<file path="src/rtl/ahb_lite_ctrl_slave.sv">
// AHB-Lite register slave for the ASL classifier core: CTRL/ENABLE/STATUS/RESULT,
// read wait states, two-cycle ERROR responses, and start/done handshake with the core.
module ahb_lite_ctrl_slave #(
  parameter logic [31:0] ADDR_BASE   = 32'h8000_0000,
  parameter int          WAIT_STATES = 1,
  parameter int          RESULT_W    = 8
) (
  input  logic                clk,
  input  logic                resetn,
  input  logic                ahb_hsel_i,
  input  logic [31:0]         ahb_haddr_i,
  input  logic                ahb_hwrite_i,
  input  logic [2:0]          ahb_hsize_i,
  input  logic [1:0]          ahb_htrans_i,
  input  logic [31:0]         ahb_hwdata_i,
  input  logic                ahb_hready_i,
  output logic                ahb_hreadyout_o,
  output logic                ahb_hresp_o,
  output logic [31:0]         ahb_hrdata_o,
  output logic                core_enable_o,
  output logic                core_start_o,
  input  logic                core_done_i,
  input  logic [RESULT_W-1:0] core_result_i,
  output logic                irq_o
);

  localparam logic [2:0] S_IDLE    = 3'd0;
  localparam logic [2:0] S_WR_DP   = 3'd1;
  localparam logic [2:0] S_RD_WAIT = 3'd2;
  localparam logic [2:0] S_RD_DP   = 3'd3;
  localparam logic [2:0] S_ERR1    = 3'd4;
  localparam logic [2:0] S_ERR2    = 3'd5;

  localparam logic [2:0] WS_LOAD = (WAIT_STATES == 0) ? 3'd0 : 3'(WAIT_STATES - 1);

  localparam logic [1:0] R_CTRL   = 2'd0;
  localparam logic [1:0] R_ENABLE = 2'd1;
  localparam logic [1:0] R_STATUS = 2'd2;
  localparam logic [1:0] R_RESULT = 2'd3;

  logic [2:0]          state, state_nx;
  logic [2:0]          wcnt;
  logic [1:0]          sel_q, sel_d, rd_sel;
  logic                map_hit, err_d, acc;
  logic [31:0]         off, rd_val, rdata_q;
  logic                en, irq_en, busy, done, ovr, start_q;
  logic [RESULT_W-1:0] result;
  logic                wr_go, wr_ctrl, wr_enable, wr_status, start_req, start_ok;
  logic                unused_bits;

  assign unused_bits = ^{ahb_hwdata_i[31:3], ahb_htrans_i[0]};

  assign acc = ahb_hsel_i & ahb_hready_i & ahb_htrans_i[1];
  assign off = ahb_haddr_i - ADDR_BASE;

  always_comb begin
    map_hit = 1'b1;
    sel_d   = R_CTRL;
    case (off)
      32'h0000_0000: sel_d = R_CTRL;
      32'h0000_0004: sel_d = R_ENABLE;
      32'h0000_0008: sel_d = R_STATUS;
      32'h0000_2000: sel_d = R_RESULT;
      default:       map_hit = 1'b0;
    endcase
  end

  assign err_d = (ahb_hsize_i != 3'b010) | (ahb_haddr_i[1:0] != 2'b00) | ~map_hit |
                 (ahb_hwrite_i & (sel_d == R_RESULT));

  // Every state that drives HREADYOUT high can accept a pipelined next transfer.
  always_comb begin
    state_nx = state;
    case (state)
      S_RD_WAIT: if (wcnt == 3'd0) state_nx = S_RD_DP;
      S_ERR1:    state_nx = S_ERR2;
      default: begin
        state_nx = S_IDLE;
        if (acc) begin
          if (err_d)                 state_nx = S_ERR1;
          else if (ahb_hwrite_i)     state_nx = S_WR_DP;
          else if (WAIT_STATES == 0) state_nx = S_RD_DP;
          else                       state_nx = S_RD_WAIT;
        end
      end
    endcase
  end

  // Zero-wait reads sample straight from the address phase decode.
  assign rd_sel = (state == S_RD_WAIT) ? sel_q : sel_d;

  always_comb begin
    rd_val = '0;
    case (rd_sel)
      R_CTRL:   rd_val[1]   = irq_en;
      R_ENABLE: rd_val[0]   = en;
      R_STATUS: rd_val[2:0] = {ovr, done, busy};
      default:  rd_val[RESULT_W-1:0] = result;
    endcase
  end

  always_ff @(posedge clk or negedge resetn) begin
    if (!resetn) begin
      state   <= S_IDLE;
      wcnt    <= '0;
      sel_q   <= R_CTRL;
      rdata_q <= '0;
    end else begin
      state <= state_nx;
      if (state_nx == S_RD_WAIT && state != S_RD_WAIT) wcnt <= WS_LOAD;
      else if (state == S_RD_WAIT && wcnt != 3'd0)     wcnt <= wcnt - 3'd1;
      if (acc && state != S_RD_WAIT && state != S_ERR1) sel_q <= sel_d;
      if (state_nx == S_RD_DP) rdata_q <= rd_val;
    end
  end

  assign wr_go     = (state == S_WR_DP);
  assign wr_ctrl   = wr_go & (sel_q == R_CTRL);
  assign wr_enable = wr_go & (sel_q == R_ENABLE);
  assign wr_status = wr_go & (sel_q == R_STATUS);
  assign start_req = wr_ctrl & ahb_hwdata_i[0];
  // A done arriving on the same edge frees the core, so the start still goes through.
  assign start_ok  = start_req & en & (~busy | core_done_i);

  always_ff @(posedge clk or negedge resetn) begin
    if (!resetn) begin
      en      <= 1'b0;
      irq_en  <= 1'b0;
      busy    <= 1'b0;
      done    <= 1'b0;
      ovr     <= 1'b0;
      start_q <= 1'b0;
      result  <= '0;
    end else begin
      start_q <= start_ok;
      if (wr_ctrl)   irq_en <= ahb_hwdata_i[1];
      if (wr_enable) en     <= ahb_hwdata_i[0];
      if (start_ok)         busy <= 1'b1;
      else if (core_done_i) busy <= 1'b0;
      if (core_done_i) begin
        done   <= 1'b1;
        result <= core_result_i;
      end else if (wr_status & ahb_hwdata_i[1]) begin
        done <= 1'b0;
      end
      if (start_req & ~start_ok)              ovr <= 1'b1;
      else if (wr_status & ahb_hwdata_i[2])   ovr <= 1'b0;
    end
  end

  assign ahb_hreadyout_o = ~((state == S_RD_WAIT) | (state == S_ERR1));
  assign ahb_hresp_o     = (state == S_ERR1) | (state == S_ERR2);
  assign ahb_hrdata_o    = (state == S_RD_DP) ? rdata_q : 32'h0;
  assign core_enable_o   = en;
  assign core_start_o    = start_q;
  assign irq_o           = done & irq_en;

endmodule

</file>
<file path="config.mk">
export PLATFORM = asap7
export DESIGN_NAME = ahb_lite_ctrl_slave
export DESIGN_NICKNAME = d
export VERILOG_FILES = /design/src/rtl/ahb_lite_ctrl_slave.sv
export SDC_FILE = /design/constraint.sdc
export NUM_CORES = 1
export LEC_CHECK = 0
export ABC_AREA = 1
export BUFFER_PORTS_ARGS = -buffer_cell BUFx3_ASAP7_75t_R
export CAP_MARGIN = 20
export CORE_UTILIZATION = 52
export CORNER = BC
export DETAILED_ROUTE_END_ITERATION = 8
export GPL_TIMING_DRIVEN = 0
export PLACE_DENSITY = 0.87
export SLEW_MARGIN = 20
export SYNTH_ARGS = -nofsm -noshare
export SYNTH_HDL_FRONTEND = slang
export SYNTH_SLANG_ARGS = --single-unit
</file>
<file path="constraint.sdc">
# times in ps, capacitances in fF
create_clock -name clk -period 310 [get_ports clk]
set_input_delay 31 -clock clk [delete_from_list [all_inputs] [get_ports clk]]
set_output_delay 31 -clock clk [all_outputs]
set_load 1 [all_outputs]
</file>
==> results.md, run 1 <==
- Reg2Reg Setup Slack: 84 ps
- Total Power: between 300 and 400 uW
- Fmax achieved: 4.43 GHz
- Diodes inserted: 0
- Root buf cell: BUFx2
- Fin nets: between 400 and 500
- Setup Skew: 3.38 ps
- Io pins: 120
- Post-synth ARST share: between 90% and 100%
- Crit end category: flip-flop
- Routability Congestion: 0.539
- Core Region: 59.2 um^2
- Status: finished, final reports clean
- Synthesized area per cell: 0.120 um^2
- DPL Wire Length: 509 um
- H-tree lvl count: 2
- Die width: about 9.9 um
- Crit path capture: rdata_q[1]
- Period Utilization, post-route: ~73%
- Setup total negative slack: 0 ps
- R2R cell count: 8
- Wl on M2: 192 um
- Vias in the first global route: 2454
- Share of post-route cells with drive strength above 1: 32.8%
- Worst r2r src: state[2]
- Worst-path fanout max: 10
- Vias/cell: 5.43
- Mapped Area: 32.4 um^2
- CTS tree: built
- Slew Viols, Final: 0
- Post-Syn Instances: around 270
- Starting Density: 54.8%
- WL/cell: 1.31 um
- Worst VDD drop: 0.00254 V
- CP startpoint kind: flip-flop
- Largest net degree at the start of global routing: 31
- Final core occ: between 70% and 80%
- CP required: 331 ps
- Die outline area: 97.9 um^2
- Sequential share of the synthesized area: between 30% and 40%
- DRT iter0 DRCs: 18
- DR vias: between 2000 and 2500
- Worst-path clk slew: slightly above 20 ps
- Global-route usage over all layers: 7.76%
- First-pass GRT wire length: 1.01 mm
- Arrival time at the worst endpoint: between 200 and 250 ps
- Die Y: roughly 9.9 um
- Area grow syn2layout: 31.4%
- R2R Path End: rdata_q[1]
- Worst slew pin tran: 75.8 ps
- Global route overflow: 0
- RSZ-0062 raised after global routing: false
- Max-cap violations: 0
- Clk sink count: 30
- HP Class: in -> reg
- Post-CTS Setup Inserts: 0
- Slew HR: 76.3%
- Routed Antenna Nets: 0
- YS warnings: 1
- Synth Flop Type: DFFASRHQNx1
- # DRC: 0
- Setup violators final: 0
- Total leakage power: 22.7 nW
- Routed WL: 587 um
- Routed wl M4: roughly 87 um
- Post-CTS sizing: 0
- Pwr Density: about 8000 mW/mm^2
- Final hold vios: 0
- Synthesized flop and latch total: 30
- CP Class: reg -> reg
- Final critical-path required period: roughly 230 ps
- Num rows: 28
- Setup crit start: state[2]
- CTS buffer count: 5
- Port bufs: 64
- Number of iterations in the first detailed-routing pass: 2
- CTS Buffer Depth: 2
- DR WL M3: 275 um
- Post-synth cell types: 28
- Skew-Pair Late Insertion Delay: 36 ps
## flip-flops by register name, indices dropped and copies added (netlist names), 2 cells and up
register and cells:
wcnt 3, result 8, state 3, rdata_q 8, sel_q 2
## through the flow
step,cell area [um^2],cells,worst slack (ps),hold slack [ps]
after floorplan,34.7,321,101,14.1
after global placement,41.9,441,89.1,40.5
after detailed placement,41.9,441,86.7,40.4
after CTS,42.6,449,84.7,2.51
after global routing,42.6,449,78.2,0.841
final,42.6,449,84.0,3.36
## placed cells by master, fill, tap and decap left out, types with 4 or more instances in the layout
master and instances:
DFFASRHQNx1 30, BUFx3 64, NAND2x2 9, AND3x1 14, AOI21x1 13, AND2x2 4, NAND3x1 4, NOR2x1 49
INVx1 44, TIELOx1 24, BUFx2 32, TIEHIx1 30, NAND2x1 19, AO21x1 16, AO32x1 6, OAI21x1 9
NOR2x2 8
## where the power goes
part           switching (mW)  internal [mW]
clock network          0.0478         0.0378
registers              0.0134          0.117
logic                  0.0694         0.0561
total                   0.130          0.211
## worst min-delay path by stage
stage,cells after the start,slack [ps],to,start
final,2,3,result[0],core_result_i[0]
after global routing,2,0.8,result[2],core_result_i[2]
after CTS,2,3,result[0],core_result_i[0]
after detailed placement,1,40,rdata_q[5],resetn
after global placement,1,41,busy,resetn
after floorplan,0,14,busy,resetn
## cell families (layout without fill, tap and decap cells)
group,after synthesis,in the layout,share of synthesized area (%)
compound gates,46,46,15.2
xor+xnor,2,2,0.990
buf+inv,75,147,13.0
flops,30,30,35.1
other cells,2,54,0.270
simple gates,114,114,35.4
## critical path: stages (launching register included)
cell         delay (ps)
DFFASRHQNx1          55
INVx1                14
NOR2x1               30
AND3x1               27
AOI21x1              17
INVx1                24
AND2x2               25
AOI21x1               9
AOI21x1               8
## layer usage
metal / up-vias / part of all wire [%] / track usage, %
M3: 184 / 47 / 15.6
M1: 1015 / - / -
M7: - / 0 / 0
M6: 0 / 0 / 0
M2: 1203 / 33 / 14.9
M4: 35 / 15 / 4.55
M5: 0 / 5.3 / 3.10
## synthesized netlist by cell type (2+ instances only)
cell,n,area [um^2]
AND2x2,4,0.350
AND3x1,14,1.22
AO21x1,16,1.40
AO32x1,6,0.700
AOI21x1,13,1.52
BUFx2,26,1.90
DFFASRHQNx1,30,11.4
INVx1,44,1.92
INVx2,3,0.175
NAND2x1,19,1.66
NAND2x2,9,1.31
NAND3x1,4,0.642
NOR2x1,49,4.29
NOR2x2,8,1.17
OAI21x1,9,1.05
OR5x1,2,0.233
XOR2x2,2,0.321
## cell type report
cell class	instances	area, um^2
Multi-Input combinational cell	162	16.7
Fill cell	341	16.6
Sequential cell	30	11.4
Timing Repair Buffer	65	5.67
Tie cell	54	2.36
Inverter	48	2.19
Buffer	27	2.04
Tap cell	56	1.63
Clock buffer	6	0.539
Clock inverter	1	0.0729
## repair_timing
item	in CTS	in global routing
endpoints found under the hold margin	1	0
setup endpoints to repair	0	0
hold buffers	1	0
Note: power is estimated with default switching activity, not from simulation.
==> inputs of run 2 (changes only) <==
CORE_UTILIZATION = 44   (was 52)
PLACE_DENSITY = 0.79   (was 0.87)
clock period = 190 ps   (was 310 ps; I/O delays follow)
==> run 2 against run 1 <==
Effect of this change:
- the run now ends with negative setup slack unresolved
- core utilization down 6.6 points
- cell area up 9.6%
- register-to-register slack worse by 100 ps
- highest routed layer unchanged
- worst setup slack worse by 100 ps
- sequential share of layout area down 2.3 points
- via count up 10%
- first-iteration DRC count rose to 3.1 times the previous value
==> results.md, run 2 (synthesis results as in run 1) <==
- Status: finished with violations (was finished, final reports clean)
- Failing checks: negative setup slack
- Number of iterations in the first detailed-routing pass: 2 (unchanged)
- Global route overflow: 0 (unchanged)
- Starting Density: 45.4% (was 54.8%)
- Skew-Pair Late Insertion Delay: 38 ps (was 36 ps)
- Most frequent cells in the layout: 82 x BUFx3, 46 x NOR2x1, 46 x BUFx2 (was 64 x BUFx3, 49 x NOR2x1, 44 x INVx1)
- Routed Antenna Nets: 0 (unchanged)
- CP required: 215 ps (was 331 ps)
- Setup violators final: 21 (was 0)
- Die width: 10.6 um (was 9.89 um)
- # DRC: 0 (unchanged)
- WHS Endpoint: result[6] (was result[0])
- Final WS setup: -16.3 ps (was 84.0 ps)
- CP Class: reg -> reg (unchanged)
- Total leakage power: 26.8 nW (was 22.7 nW)
- Max-cap violations: 0 (unchanged)
- Hold WS: 1.30 ps (was 3.36 ps)
- Final critical-path required period: 206 ps (was 226 ps)
- Leading cell type in the layout, fill and taps excluded: BUFx3 (unchanged)
- DRT iter0 DRCs: 56 (was 18)
- CTS tree: built (unchanged)
- Root buf cell: BUFx2 (unchanged)
- Fillers: 402 (was 341)
- Vias in the first global route: 2714 (was 2454)
- Pwr Density: 13900 mW/mm^2 (was 8010 mW/mm^2)
- Pre-CTS setup slack: -28.3 ps (was 86.7 ps)
- Beginning of the worst hold path: core_result_i[6] (was core_result_i[0])
- Setup Skew: 3.53 ps (was 3.38 ps)
- First-pass GRT wire length: 1.11 mm (was 1.01 mm)
- CTS Buffer Depth: 2 (unchanged)
- Die Y: 10.6 um (was 9.89 um)
- Final hold vios: 0 (unchanged)
- CTS buffer count: 5 (unchanged)
- Fin area: 46.7 um^2 (was 42.6 um^2)
- Worst-path clk slew: 24 ps (was 20 ps)
- Fin nets: 513 (was 476)
- Vias/cell: 5.46 (was 5.43)
- R2R cell count: 8 (unchanged)
- Core Region: 71.4 um^2 (was 59.2 um^2)
- Worst VDD drop: 0.00402 V (was 0.00254 V)
- Cell Count, Final, Fillers Out: 493 (was 449)
- Die outline area: 112 um^2 (was 97.9 um^2)
- Io pins: 120 (unchanged)
- DPL Wire Length: 522 um (was 509 um)
- Num rows: 31 (was 28)
- Slew Viols, Final: 0 (unchanged)
- Register area: 11.4 um^2 (unchanged)
- Crit end category: flip-flop (unchanged)
- Routed WL: 664 um (was 587 um)
- Share of post-route cells with drive strength above 1: 40.8% (was 32.8%)
- Fmax achieved: 4.85 GHz (was 4.43 GHz)
- Global-route usage over all layers: 7.58% (was 7.76%)
- Diodes inserted: 0 (unchanged)
- Arrival time at the worst endpoint: 231 ps (was 247 ps)
- Largest net degree at the start of global routing: 25 (was 31)
- Clk sink count: 30 (unchanged)
- RSZ-0062 raised after global routing: true (was false)
- Worst-path fanout max: 5 (was 10)
- CP startpoint kind: flip-flop (unchanged)
- H-tree lvl count: 2 (unchanged)
- Worst r2r src: state[2] (unchanged)
- Multi-input logic area: 17.3 um^2 (was 16.7 um^2)
- Port bufs: 64 (unchanged)
- Total Power: 649 uW (was 341 uW)
- Slew HR: 75.1% (was 76.3%)
- HP Class: in -> reg (unchanged)
- Area grow syn2layout: 44.1% (was 31.4%)
- Placed insts: 447 (was 441)
- R2R Path End: wcnt[1] (was rdata_q[1])
- WL/cell: 1.35 um (was 1.31 um)
- Placed Area: 42.1 um^2 (was 41.9 um^2)
- Routability Congestion: 0.542 (was 0.539)
- Largest regs: rdata_q x8, result x8 (unchanged)
- DR vias: 2691 (was 2437)
- Period Utilization, post-route: 109% (was 72.9%)
- Worst slew pin tran: 79.6 ps (was 75.8 ps)
- Hold path depth: 3 (was 2)
- Reg2Reg Setup Slack: -16 ps (was 84 ps)
run 2: cell type report:
type                       count  area share (%)
tap                           62            3.87
inverter                      48            4.81
tie                           54            5.06
timing repair buffer         101            19.0
clock inverter                 2           0.312
multi-input combinational    163            37.1
clock buffer                   6            1.16
buffer                        27            4.37
sequential                    30            24.4
run 2: how the worst max path moves through the flow:
stage	from	to	slack (ps)	cells after the start
final	state[2]	wcnt[1]	-16	8
after global routing	state[2]	wcnt[1]	-21	8
after CTS	state[1]	wcnt[1]	-15	8
after detailed placement	state[2]	rdata_q[0]	-28	8
after global placement	state[2]	rdata_q[0]	-28	8
after floorplan	state[2]	rdata_q[0]	-12	8
run 2: layer usage:
metal / vias up / share of wire (%) / wire [um] / track usage (%)
M3: 166 / 50 / 330 / 15.5
M4: 64 / 9.6 / 64 / 2.77
M7: - / 0 / 0 / 0
M2: 1370 / 32 / 211 / 14.6
M5: 0 / 8.7 / 58 / 4.14
M1: 1091 / - / - / -
M6: 0 / 0 / 0 / 0
run 2: critical path: stages, from the launching register on:
cell	delay (ps)
DFFASRHQNx1	54
INVx2	11
AND3x4	23
OR4x2	36
INVx2	10
NAND2x1	7
OAI21x1	26
NAND3x1	14
NAND2x2	9
run 2: report_power, final:
part           internal, mW  switching, mW  total, mW
clock                0.0646         0.0878      0.152
combinational         0.144          0.142      0.285
sequential            0.190         0.0209      0.211
run 2: what timing repair did:
item,in CTS,in global routing
gates cloned,1,0
endpoints found under the setup margin,21,19
setup buffers,15,7
gates resized for setup,7,9
hold buffers,14,1
hold endpoints to repair,42,1
pin swaps,8,17
run 2: through the flow:
| step | utilization, % | TNS (ps) |
|---|---|---|
| after floorplan | - | -83.2 |
| after global placement | 59.0 | -215 |
| after detailed placement | 59.0 | -223 |
| after CTS | 63.9 | -50.4 |
| after global routing | 65.4 | -258 |
| final | 65.4 | -172 |
==> inputs of run 3 (changes only) <==
SKIP_LAST_GASP = 1   (was default)
==> run 3 against run 2 <==
Effect of this change:
- the run still ends with negative setup slack unresolved
- sequential share of layout area up 0.092 points
- core utilization down 0.24 points
- non-clock buffer count unchanged
- largest cell class unchanged
- highest routed layer unchanged
==> results.md, run 3 (synthesis results as in run 1) <==
- Starting Density: 45.4% (unchanged)
- RSZ-0062 raised after global routing: true (unchanged)
- Global route overflow: 0 (unchanged)
- Fillers: 402 (unchanged)
- Fin area: 46.5 um^2 (was 46.7 um^2)
- Most frequent cells in the layout: 84 x BUFx3, 47 x NOR2x1, 46 x BUFx2 (was 82 x BUFx3, 46 x NOR2x1, 46 x BUFx2)
- Skew-Pair Late Insertion Delay: 38 ps (about the same)
- CTS tree: built (unchanged)
- Io pins: 120 (unchanged)
- Routed wl M4: 74 um (was 64 um)
- DR WL M3: 330 um (unchanged)
- Routability Congestion: 0.542 (unchanged)
- WL/cell: 1.35 um (about the same)
- Placed insts: 447 (unchanged)
- Core Region: 71.4 um^2 (unchanged)
- Total leakage power: 26.5 nW (was 26.8 nW)
- CTS Buffer Depth: 2 (unchanged)
- Setup violators final: 21 (unchanged)
- # DRC: 0 (unchanged)
- Share of post-route cells with drive strength above 1: 40.6% (was 40.8%)
- Die Y: 10.6 um (unchanged)
- Crit end category: flip-flop (unchanged)
- CP Class: reg -> reg (unchanged)
- Clk sink count: 30 (unchanged)
- Setup Skew: 3.58 ps (was 3.53 ps)
- Worst slew pin tran: 78.1 ps (was 79.6 ps)
- H-tree lvl count: 2 (unchanged)
- Wl on M2: 205 um (was 211 um)
- Max-cap violations: 0 (unchanged)
- HP Class: in -> reg (unchanged)
- Vias/cell: 5.45 (was 5.46)
- Status: finished with violations (unchanged)
- Register area: 11.4 um^2 (unchanged)
- Slew HR: 75.6% (was 75.1%)
- Die outline area: 112 um^2 (unchanged)
- Num rows: 31 (unchanged)
- DR vias: 2686 (was 2691)
- Period Utilization, post-route: 108% (was 109%)
- Final critical-path required period: 206 ps (about the same)
- CTS buffer count: 5 (unchanged)
- Total Power: 641 uW (was 649 uW)
- Placed Area: 42.1 um^2 (unchanged)
- Global-route usage over all layers: 7.58% (unchanged)
- Die width: 10.6 um (unchanged)
- Setup total negative slack: -199 ps (was -172 ps)
- Routed WL: 668 um (was 664 um)
- DPL Wire Length: 522 um (unchanged)
- Failing checks: negative setup slack (unchanged)
- Final hold vios: 0 (unchanged)
- Worst-path clk slew: 24 ps (about the same)
- Arrival time at the worst endpoint: 230 ps (was 231 ps)
- Port bufs: 64 (unchanged)
- Slew Viols, Final: 0 (unchanged)
- Hold WS: 1.31 ps (was 1.30 ps)
- Final WS setup: -15.9 ps (was -16.3 ps)
- Diodes inserted: 0 (unchanged)
- DRT iter0 DRCs: 51 (was 56)
- Pre-CTS setup slack: -28.3 ps (unchanged)
- Leading cell type in the layout, fill and taps excluded: BUFx3 (unchanged)
- Pwr Density: 13800 mW/mm^2 (was 13900 mW/mm^2)
- Routed Antenna Nets: 0 (unchanged)
- Fin nets: 513 (unchanged)
- CP startpoint kind: flip-flop (unchanged)
- Cell Count, Final, Fillers Out: 493 (unchanged)
- Fmax achieved: 4.86 GHz (was 4.85 GHz)
- Vias in the first global route: 2714 (unchanged)
- Largest regs: rdata_q x8, result x8 (unchanged)
- Largest net degree at the start of global routing: 25 (unchanged)
- Area grow syn2layout: 43.5% (was 44.1%)
- Number of iterations in the first detailed-routing pass: 3 (was 2)
- Worst-path fanout max: 5 (unchanged)
- Final core occ: 65.1% (was 65.4%)
- Multi-input logic area: 17.3 um^2 (about the same)
- CP required: 215 ps (about the same)
- First-pass GRT wire length: 1.11 mm (unchanged)
- Root buf cell: BUFx2 (unchanged)
- Worst VDD drop: 0.00400 V (was 0.00402 V)
## run 3: cell count changes in the layout (fill, tap and decap cells not counted)
cell,delta
BUFx3,+2
BUFx6f,-2
NOR2x1,+1
NOR2x2,-1
## run 3: path summary, 6_finish.rpt
kind / endpoint / from / cells past startpoint / slack (ps)
worst max-delay path: wcnt[1] / state[1] / 8 / -16
worst min register to register: rdata_q[4] / rdata_q[4] / 2 / 46
max in group asynchronous: done / resetn / 5 / 128
worst max register to register: wcnt[1] / state[1] / 8 / -16
min in group asynchronous: busy / resetn / 4 / 7
worst min-delay path: result[6] / core_result_i[6] / 3 / 1
## run 3: what timing repair did
action                                  CTS  global route
pin swaps                                 7            16
gates cloned                              1             0
endpoints found under the setup margin   21            21
hold endpoints to repair                 42             1
gates resized for setup                   6             6
setup buffers                            15             7
hold buffers                             14             1
## run 3: layer usage
layer | vias to the layer above | part of all wire, % | track usage, %
M7 | - | 0 | 0
M6 | 0 | 0 | 0
M5 | 0 | 8.8 | 4.14
M4 | 64 | 11 | 2.77
M3 | 193 | 49 | 15.5
M2 | 1338 | 31 | 14.6
M1 | 1091 | - | -
## run 3: final cells by class
cell class | instances | area share [%]
plain buffers | 27 | 4.39
clock buffers | 6 | 1.16
clock inverters | 2 | 0.313
inverters | 48 | 4.83
multi-input cells | 163 | 37.1
flip-flops and latches | 30 | 24.4
well taps | 62 | 3.89
tie cells | 54 | 5.08
repair buffers | 101 | 18.8
## run 3: worst max-delay path, cell delays in order, from the launching register on
cell and delay (ps):
DFFASRHQNx1 49, BUFx3 18, AND3x4 20, OR4x2 36
INVx2 9, NAND2x1 7, OAI21x1 26, NAND3x1 14
NAND2x2 9
## run 3: report_power, final
group / switching [mW] / internal, mW / leakage, nW
sequential: 0.0205 / 0.190 / 3.30
clock: 0.0883 / 0.0646 / 0.468
combinational: 0.139 / 0.137 / 22.7
total: 0.248 / 0.393 / 26.5
